File: config.mk
export PLATFORM = asap7
export DESIGN_NAME = pc_gen
export DESIGN_NICKNAME = d
export VERILOG_FILES = /design/src/rtl/pc_gen.sv
export SDC_FILE = /design/constraint.sdc
export NUM_CORES = 1
export LEC_CHECK = 0
export ABC_AREA = 0
export BUFFER_PORTS_ARGS = -buffer_cell BUFx2_ASAP7_75t_R
export CAP_MARGIN = 15
export CORE_MARGIN = 1
export CORE_UTILIZATION = 40
export CORNER = BC
export DETAILED_ROUTE_END_ITERATION = 10
export HOLD_SLACK_MARGIN = 5.0
export PLACE_DENSITY = 0.66
export SYNTH_ARGS = -nofsm -noshare
export SYNTH_HDL_FRONTEND = slang
export SYNTH_SLANG_ARGS = --single-unit
File: constraint.sdc
# times in ps, capacitances in fF
create_clock -name clk -period 355 [get_ports clk]
set_clock_uncertainty 20 [all_clocks]
set_input_delay 71 -clock clk [delete_from_list [all_inputs] [get_ports clk]]
set_output_delay 71 -clock clk [all_outputs]
set_load 3 [all_outputs]
File: src/rtl/pc_gen.sv
// rtl/pc_gen.sv - program-counter generator with redirect/trap priority, stall-safe pending redirect and halt control
// Optional compressed-instruction support is enabled by defining PC_GEN_C_EXT_EN.
module pc_gen #(
  parameter int unsigned     XLEN      = 32,
  parameter logic [XLEN-1:0] RESET_VEC = '0
) (
  input  logic            clk,
  input  logic            rst,
  input  logic            fetch_ready,
  input  logic            redirect,
  input  logic [XLEN-1:0] redirect_target,
  input  logic            trap,
  input  logic [XLEN-1:0] trap_target,
  input  logic            halt,
  input  logic            resume,
`ifdef PC_GEN_C_EXT_EN
  input  logic            inst_compressed,
`endif
  output logic [XLEN-1:0] pc,
  output logic            fetch_valid,
  output logic [XLEN-1:0] pc_plus,
  output logic            misalign_err,
  output logic [XLEN-1:0] misalign_addr
);

  typedef enum logic [1:0] {
    ST_BOOT,
    ST_RUN,
    ST_HALTED
  } state_t;

  localparam logic [XLEN-1:0] STEP_WORD = XLEN'(4);

  state_t          state;
  logic            pending_valid;
  logic [XLEN-1:0] pending_target;
  logic            halt_pending;

  logic [XLEN-1:0] step;
  logic [XLEN-1:0] trap_aligned;
  logic            target_misaligned;
  logic            redirect_ok;
  logic            transfer;
  logic            halt_req;

`ifdef PC_GEN_C_EXT_EN
  localparam logic [XLEN-1:0] STEP_HALF  = XLEN'(2);
  localparam logic [XLEN-1:0] ALIGN_MASK = XLEN'(1);

  always_comb begin
    step = STEP_WORD;
    if (inst_compressed) step = STEP_HALF;
  end
`else
  localparam logic [XLEN-1:0] ALIGN_MASK = XLEN'(3);

  always_comb begin
    step = STEP_WORD;
  end
`endif

  // Wraps modulo 2^XLEN by construction of the fixed-width add.
  assign pc_plus           = pc + step;
  assign trap_aligned      = trap_target & ~ALIGN_MASK;
  assign target_misaligned = |(redirect_target & ALIGN_MASK);
  assign redirect_ok       = redirect && !target_misaligned;
  assign transfer          = fetch_valid && fetch_ready;
  assign halt_req          = halt || halt_pending;

  always_ff @(posedge clk) begin
    if (rst) begin
      state          <= ST_BOOT;
      pc             <= RESET_VEC;
      fetch_valid    <= 1'b0;
      pending_valid  <= 1'b0;
      pending_target <= '0;
      halt_pending   <= 1'b0;
      misalign_err   <= 1'b0;
      misalign_addr  <= '0;
    end else begin
      misalign_err <= 1'b0;
      if (redirect && target_misaligned) begin
        misalign_err  <= 1'b1;
        misalign_addr <= redirect_target;
      end

      case (state)
        ST_BOOT: begin
          state       <= ST_RUN;
          fetch_valid <= 1'b1;
          if (halt) halt_pending <= 1'b1;
          // No request is outstanding yet, so redirects apply directly.
          if (trap) begin
            pc            <= trap_aligned;
            pending_valid <= 1'b0;
          end else if (redirect_ok) begin
            pc            <= redirect_target;
            pending_valid <= 1'b0;
          end
        end

        ST_RUN: begin
          if (trap) begin
            pc            <= trap_aligned;
            pending_valid <= 1'b0;
          end else if (redirect_ok && transfer) begin
            pc            <= redirect_target;
            pending_valid <= 1'b0;
          end else if (redirect_ok) begin
            // Stalled: hold pc, remember the youngest redirect.
            pending_valid  <= 1'b1;
            pending_target <= redirect_target;
          end else if (transfer && pending_valid) begin
            pc            <= pending_target;
            pending_valid <= 1'b0;
          end else if (transfer) begin
            pc <= pc_plus;
          end

          // fetch_valid is always 1 in RUN, so "no outstanding request" is fetch_ready.
          if (halt_req && fetch_ready) begin
            state        <= ST_HALTED;
            fetch_valid  <= 1'b0;
            halt_pending <= 1'b0;
          end else if (halt) begin
            halt_pending <= 1'b1;
          end
        end

        ST_HALTED: begin
          if (trap) begin
            pc            <= trap_aligned;
            pending_valid <= 1'b0;
          end else if (redirect_ok) begin
            pc            <= redirect_target;
            pending_valid <= 1'b0;
          end else if (pending_valid) begin
            pc            <= pending_target;
            pending_valid <= 1'b0;
          end

          if (resume && !halt) begin
            state       <= ST_RUN;
            fetch_valid <= 1'b1;
          end
        end

        default: begin
          state       <= ST_BOOT;
          fetch_valid <= 1'b0;
        end
      endcase
    end
  end

endmodule
==> impl_metrics.tcl, run 1 <==
set metrics [dict create \
    status "complete, no violations" \
    placed_cells 860 \
    path_clk_slew_ps 26 \
    cts_tree "done" \
    cts_buffers 9 \
    netSwitchingFraction 0.329 \
    m4_length_um 202 \
    switchingPower_uw 365 \
    dieArea_sq_um 258 \
    cp-start-kind "flip-flop" \
    io_pins 169 \
    critPathKind "flip-flop to output port" \
    grt-ovfl-total 0 \
    grt_pass1_vias 6392 \
    route.detailed.wl_per_inst_um 2.43 \
    synth_cell_types 30 \
    gp_congestion 0.558 \
    drv_slew 0 \
    hold_violations 0 \
    total_leakage_power_uw 0.0576 \
    syn-cell-area_sq_um 79.2 \
    post-dp-hpwl_um 1550 \
    fin_tns_setup_ps 0 \
    crit_path_max_incr_delay_ps 45 \
    p_clk_frac 0.257 \
    path_buf_inv 2 \
    rsz0062_at_grt "yes" \
    drt_first_iter_violations 267 \
    drc 0 \
    max-clock-path-buffers 2 \
    row_count 51 \
    fmax_mhz 2850 \
    worst_pin_slew_ps 97.2 \
    seq_area_frac_synth 0.372 \
    worstSetupEndpointType "output port" \
    async_reset_ff_frac 0 \
    crit_path_start "pc[4]" \
    drive_gt1_frac 0.478 \
    grt_pass1_wl_um 3260 \
    setup_viol 0 \
    insertion_delay_ps 52 \
    maxCapViolCount 0 \
    nNetsFinal 854 \
    syn_avg_cell_area_sq_um 0.127 \
    worstSetupEndpoint "pc_plus[27]" \
    crit_family "simple AND/OR/NAND/NOR gates" \
    r2r-end "pc[30]" \
    fillCellCount 1013 \
    multi_input_area_sq_um 41.9 \
    wl_m3_um 1040 \
    p_per_area_nw_per_um2 11500 \
    rrSetupSlack_ps 51 \
    routed-via-count 6856 \
    netlist.area_leader.share 0.372 \
    ant_nets 0 \
    critical_path.cell_chain "OR5x1, OR3x2, BUFx6f, OR4x1, OAI21x1, AND2x2, BUFx6f" \
    synth_area_leader_cell "DFFHQNx1" \
    r2r_cells 7 \
    cell_internal_pwr_uw 744 \
    cts_sinks 101 \
    synthTopCellsByArea "DFFHQNx1 (37%), OA211x2 (13%), AO221x1 (6.8%), AO21x1 (5.3%), INVx1 (5.2%)" \
    seqPwrFrac 0.439 \
    ys_ff_latch 101 \
    dr.pass1.iters 4 \
    grtUsageTotal 0.0981 \
    cp.arrival_ps 260 \
    diodes 0 \
    pwr-share-comb 0.304 \
    path_common_cell "BUFx6f" \
    wirelength_um 2160 \
    port_buffers 166 \
    synth_top_flop_cell "DFFHQNx1" \
    post-route-period-util 0.988 \
    synth-warning-count 1 \
    max_slew_margin 0.696 \
    seqCellArea_sq_um 29.5 \
    post-route-min-period_ps 351 \
    syn_inst 626 \
    hp-class "input pin to flip-flop" \
    clock-root-buffer "BUFx4" \
    cp_num_cells 7 \
    final_common_cell "BUFx2" \
    design.core.area_sq_um 193 \
    wl_m2_um 799 \
    die_h_um 16.1 \
    critPathMaxFanout 8 \
    layout_common_cells "BUFx2 (156), DFFHQNx1 (100), INVx1 (93)" \
    syn_nets 697 \
    grt_max_degree 54 \
    area_growth_pct 21.6 \
    worstPathRequired_ps 264 \
    die_w_um 16.1 \
    ir_drop_uv 2800 \
    vias_per_cell 7.70 \
    top_layer "M5" \
    critPathSlowestCell "DFFHQNx1" \
    fin_util 0.498 \
    h-tree-depth 3 \
    r2r_start "state[1]" \
    initial_utilization 0.410 \
    stdcell_count 890 \
]
## power by group through the flow
stage,clock (uW),combinational (uW),sequential [uW]
after global placement,0,320,506
after global routing,297,350,489
after detailed placement,0,323,506
final,285,337,488
after CTS,286,331,487
after floorplan,0,230,504
## synthesized netlist by cell type, types with 4 or more instances
cell      count
AND2x2       12
AND3x1        9
AND4x1        5
AO21x1       48
AO221x1      37
AO222x2       4
AOI21x1       4
AOI221x1      4
AOI22x1       4
BUFx2        50
DFFHQNx1    101
INVx1        94
NAND2x1      47
NOR2x1        5
OA211x2      85
OA21x2       31
OAI21x1      16
OR2x2         8
OR3x1        18
OR4x1        13
XNOR2x2      15
## worst min path at each step
stage | cells past startpoint | start | slack [ps] | end
finish | 2 | rst | 11 | state[1]
floorplan | 2 | pending_target[0] | 19 | pending_target[0]
global placement | 2 | pending_target[1] | 20 | pending_target[1]
detailed placement | 2 | pending_target[0] | 20 | pending_target[0]
CTS | 2 | rst | 10 | state[1]
global route | 2 | rst | 9 | state[1]
## cells by family after synthesis
| kind of cell | synth area share |
|---|---|
| compound gates | 0.350 |
| xor+xnor | 0.0324 |
| buf+inv | 0.102 |
| flops | 0.372 |
| simple gates | 0.144 |
## through the flow
stage	cell area, sq um	worst slack (ps)	hold WS [ps]	total power, uW
final	96.3	4.13	10.9	1110
after global routing	96.3	-4.15	9.16	1140
after detailed placement	92.1	39.9	20.4	829
after CTS	95.3	0.408	10.3	1100
after floorplan	79.2	36.1	19.2	733
after global placement	92.1	40.2	20.2	826
## layer usage
layer,track usage,vias to the layer above
M5,0.0417,0
M4,0.0241,136
M1,-,2553
M7,0,-
M3,0.199,525
M6,0,0
M2,0.213,3642
## state kept, by name, indices dropped and copies added (netlist names)
name / cells
misalign_err: 1
pending_target: 32
misalign_addr: 32
halt_pending: 1
fetch_valid: 1
pc: 32
state: 1
pending_valid: 1
## layout make-up
class,instances,area share
multi-input cells,378,0.434
flip-flops and latches,101,0.306
repair buffers,199,0.163
inverters,94,0.0428
well taps,102,0.0309
clock buffers,10,0.0141
clock inverters,6,0.00878
## timing repair
action	4_1_cts	5_1_grt
resized for setup	3	21
setup buffers	10	4
pin swaps	4	12
setup endpoints to repair	16	8
hold buffers	0	0
(Power assumes the default switching activity.)
==> run 2: changes to the inputs <==
- CORE_UTILIZATION: 40 -> 50
- PLACE_DENSITY: 0.66 -> 0.78
- clock period: 355 -> 370 ps (I/O delays scaled with it)
==> impl_metrics.tcl, run 2 (synthesis results as in run 1) <==
set metrics [dict create \
    status "complete, no violations" \
    fin_tns_setup_ps 0 \
    drc 0 \
    max_slew_margin 0.676 \
    initial_utilization 0.509 \
    r2r_cells 7 \
    grt_max_degree 59 \
    dr.pass1.iters 4 \
    r2r_start "fetch_valid" \
    p_clk_frac 0.290 \
    hp-class "input pin to flip-flop" \
    hold_buffers 0 \
    layout_common_cells "BUFx2 (166), DFFHQNx1 (99), INVx1 (93)" \
    row_count 46 \
    die_h_um 14.6 \
    p_per_area_nw_per_um2 11600 \
    worstPathRequired_ps 276 \
    wirelength_um 2080 \
    final_common_cell "BUFx2" \
    ir_drop_uv 3280 \
    cell_internal_pwr_uw 757 \
    drt_first_iter_violations 215 \
    switchingPower_uw 345 \
    cp-start-kind "flip-flop" \
    post-route-period-util 0.981 \
    pwr-share-comb 0.283 \
    route.detailed.wl_per_inst_um 2.38 \
    die_w_um 14.6 \
    area_growth_pct 20.5 \
    pre_cts_ws_ps 37.5 \
    clock-root-buffer "BUFx4" \
    path_clk_slew_ps 24 \
    cts_sinks 101 \
    grt-ovfl-total 0 \
    grt_pass1_wl_um 3140 \
    post-dp-hpwl_um 1510 \
    drive_gt1_frac 0.476 \
    netSwitchingFraction 0.313 \
    min-delay-start "rst" \
    gp_congestion 0.576 \
    h-tree-depth 3 \
    setup_ws_ps 6.97 \
    fillCellCount 823 \
    cts_tree "done" \
    grt_pass1_vias 6377 \
    total_leakage_power_uw 0.0566 \
    hold_ws_ps 15.7 \
    hold_depth 2 \
    drv_slew 0 \
    critPathKind "flip-flop to output port" \
    port_buffers 166 \
    io_pins 169 \
    setup_viol 0 \
    multi_input_area_sq_um 41.7 \
    vias_per_cell 7.84 \
    seqCellArea_sq_um 29.5 \
    nNetsFinal 848 \
    crit_path_start "pc[9]" \
    routed-via-count 6853 \
    max-clock-path-buffers 2 \
    cts_buffers 9 \
    seqPwrFrac 0.427 \
    worstSetupEndpointType "output port" \
    cp.arrival_ps 269 \
    fmax_mhz 2750 \
    hold_violations 0 \
    ant_nets 0 \
    post-route-min-period_ps 363 \
    worst_pin_slew_ps 104 \
    critPathMaxFanout 4 \
    largestRegisters "misalign_addr x32, pc x32, pending_target x32" \
    dieArea_sq_um 213 \
    design.core.area_sq_um 156 \
    grtUsageTotal 0.116 \
    maxCapViolCount 0 \
    diodes 0 \
    insertion_delay_ps 51 \
]
[run 2: layout make-up]
type	instances	area share
timing repair buffer	193	0.155
sequential	101	0.309
tap	92	0.0281
clock inverter	4	0.00703
multi-input combinational	378	0.437
inverter	94	0.0432
clock buffer	12	0.0212
[run 2: per-layer routing]
metal	share of wire	GRT usage	routed length [um]	vias to the layer above
M2	0.35	0.252	737	3652
M5	0.060	0.0495	125	0
M6	0	0	0	0
M4	0.10	0.0286	217	135
M1	-	-	-	2541
M3	0.48	0.234	998	525
M7	0	0	0	-
[run 2: critical path, stage by stage, from the launching register on]
cell      delay [ps]
DFFHQNx1          44
OR5x1             42
OR3x2             31
OR4x2             37
OR4x1             32
NAND2x1           11
BUFx2             18
[run 2: path summary, 6_finish.rpt]
| path | slack, ps | to |
|---|---|---|
| worst max-delay path | 7 | pc_plus[30] |
| worst min-delay path | 16 | state[1] |
| worst max register to register | 54 | pc[30] |
| worst min register to register | 21 | pending_target[1] |
[run 2: per-stage QoR]
| stage | std cells | util | cell area [sq um] | total power [uW] |
|---|---|---|---|---|
| after floorplan | 626 | - | 79.2 | 704 |
| after CTS | 870 | 0.611 | 95.1 | 1100 |
| final | 874 | 0.614 | 95.5 | 1100 |
| after global routing | 874 | 0.614 | 95.5 | 1130 |
| after detailed placement | 850 | 0.591 | 92.0 | 794 |
| after global placement | 850 | 0.591 | 92.0 | 790 |
[run 2: power by group through the flow]
stage | clock network (uW) | registers [uW] | logic, uW
final | 320 | 471 | 312
after global routing | 332 | 473 | 322
after CTS | 321 | 470 | 311
after detailed placement | 0 | 487 | 306
after global placement | 0 | 487 | 304
after floorplan | 0 | 483 | 220
[run 2: timing repair]
item,CTS,global route
pin swaps,2,2
cloned,0,0
gates resized for setup,2,1
endpoints found under the setup margin,11,5
setup buffers,4,4
hold endpoints to repair,0,0
==> run 3: changes to the inputs <==
--- a/config.mk
+++ b/config.mk
@@ -13,2 +13,3 @@
 export CORNER = BC
+export CTS_CLUSTER_SIZE = 14
 export DETAILED_ROUTE_END_ITERATION = 10
--- a/constraint.sdc
+++ b/constraint.sdc
@@ -5,2 +5,2 @@
 set_output_delay 74 -clock clk [all_outputs]
-set_load 3 [all_outputs]
+set_load 10 [all_outputs]
==> impl_metrics.tcl, run 3 (synthesis results as in run 1) <==
set metrics [dict create \
    grt_max_degree 59 \
    hold_depth 2 \
    grt_pass1_wl_um 3160 \
    max-clock-path-buffers 2 \
    drc 0 \
    cts_sinks 101 \
    cts_tree "done" \
    p_per_area_nw_per_um2 12100 \
    r2r_start "fetch_valid" \
    maxCapViolCount 0 \
    design.core.area_sq_um 156 \
    r2r-end "pc[9]" \
    clock-root-buffer "BUFx4" \
    critPathKind "flip-flop to output port" \
    post-route-min-period_ps 364 \
    cp.arrival_ps 270 \
    hold_buffers 0 \
    initial_utilization 0.509 \
    grt_pass1_vias 6446 \
    vias_per_cell 7.89 \
    hp-class "input pin to flip-flop" \
    r2r_cells 6 \
    diodes 0 \
    worst_pin_slew_ps 104 \
    pre_cts_ws_ps 38.6 \
    power_uw 1160 \
    hold_violations 0 \
    critPathSlowestCell "DFFHQNx1" \
    dr.pass1.iters 4 \
    fin_tns_setup_ps 0 \
    seqCellArea_sq_um 29.5 \
    die_h_um 14.6 \
    port_buffers 166 \
    final_common_cell "BUFx2" \
    drv_slew 0 \
    ant_nets 0 \
    holdPathEnd "state[1]" \
    rrSetupSlack_ps 64 \
    crit_path_max_incr_delay_ps 41 \
    largestRegisters "misalign_addr x32, pc x32, pending_target x32" \
    ir_drop_uv 2850 \
    grt-ovfl-total 0 \
    worstPathRequired_ps 276 \
    path_clk_slew_ps 24 \
    layout_common_cells "BUFx2 (162), DFFHQNx1 (100), INVx1 (93)" \
    dieArea_sq_um 213 \
    critical_path.cell_chain "OR5x1, OR3x2, OR4x2, OR4x1, NAND2x1, BUFx6f" \
    io_pins 169 \
    post-dp-hpwl_um 1510 \
    route.detailed.wl_per_inst_um 2.34 \
    cp-start-kind "flip-flop" \
    wirelength_um 2060 \
    critPathMaxFanout 5 \
    fillCellCount 796 \
    routed-via-count 6931 \
    setup_viol 0 \
    row_count 46 \
    h-tree-depth 3 \
    drive_gt1_frac 0.478 \
    area_growth_pct 20.3 \
    status "complete, no violations" \
    multi_input_area_sq_um 41.7 \
    fmax_mhz 2750 \
    rsz0062_at_grt "yes" \
    setup_ws_ps 6.46 \
    min-delay-start "rst" \
    nNetsFinal 853 \
    grtUsageTotal 0.115 \
    cts_buffers 9 \
    gp_congestion 0.589 \
    die_w_um 14.6 \
    worstSetupEndpointType "output port" \
    fin_util 0.612 \
    post-route-period-util 0.983 \
    insertion_delay_ps 50 \
    total_leakage_power_uw 0.0566 \
    drt_first_iter_violations 188 \
    max_slew_margin 0.675 \
]
run 3: how the worst max path moves through the flow:
stage | start | endpoint | slack [ps] | cells after the start
floorplan | pc[2] | pc_plus[30] | 6 | 6
global placement | pc[9] | pc_plus[27] | 40 | 7
detailed placement | pc[9] | pc_plus[27] | 39 | 7
CTS | pc[9] | pc_plus[27] | 0.3 | 7
global route | pc[2] | pc_plus[24] | -0.6 | 7
finish | pc[3] | pc_plus[30] | 6 | 6
run 3: stage by stage:
step                      instance area [sq um]  hold slack (ps)  std cells
after global routing                       95.3             15.2        879
final                                      95.3             17.4        879
after floorplan                            79.2             19.2        626
after CTS                                  94.5             15.2        872
after detailed placement                   92.1             20.2        852
after global placement                     92.1             20.1        852
run 3: repair_timing:
item	4_1_cts	5_1_grt
resized for setup	7	5
gates cloned	0	0
setup buffers	4	7
setup endpoints to repair	11	8
pin swaps	1	5
run 3: power by group:
part	internal [uW]	leakage, uW	switching [uW]
Sequential	446	0.0164	23.3
Clock	114	0.00154	148
Combinational	157	0.0386	268
Total	718	0.0566	439
run 3: area by class of cell:
cell class                 count  area share
inverter                      94      0.0433
clock inverter                 3     0.00306
multi-input combinational    378       0.438
timing repair buffer         198       0.161
tap                           92      0.0282
clock buffer                  13      0.0170
sequential                   101       0.309
run 3: metal layers:
metal	track usage	routed length, um	part of all wire
M5	0.0475	128	0.062
M4	0.0308	212	0.10
M7	0	0	0
M2	0.254	731	0.36
M3	0.231	987	0.48
M6	0	0	0
run 3: critical path: cells and delay by family, from the launching register on:
family,cells,cell delay (ps)
flip-flops,1,41
AND/OR/NAND/NOR,5,156
buffers and inverters,1,18
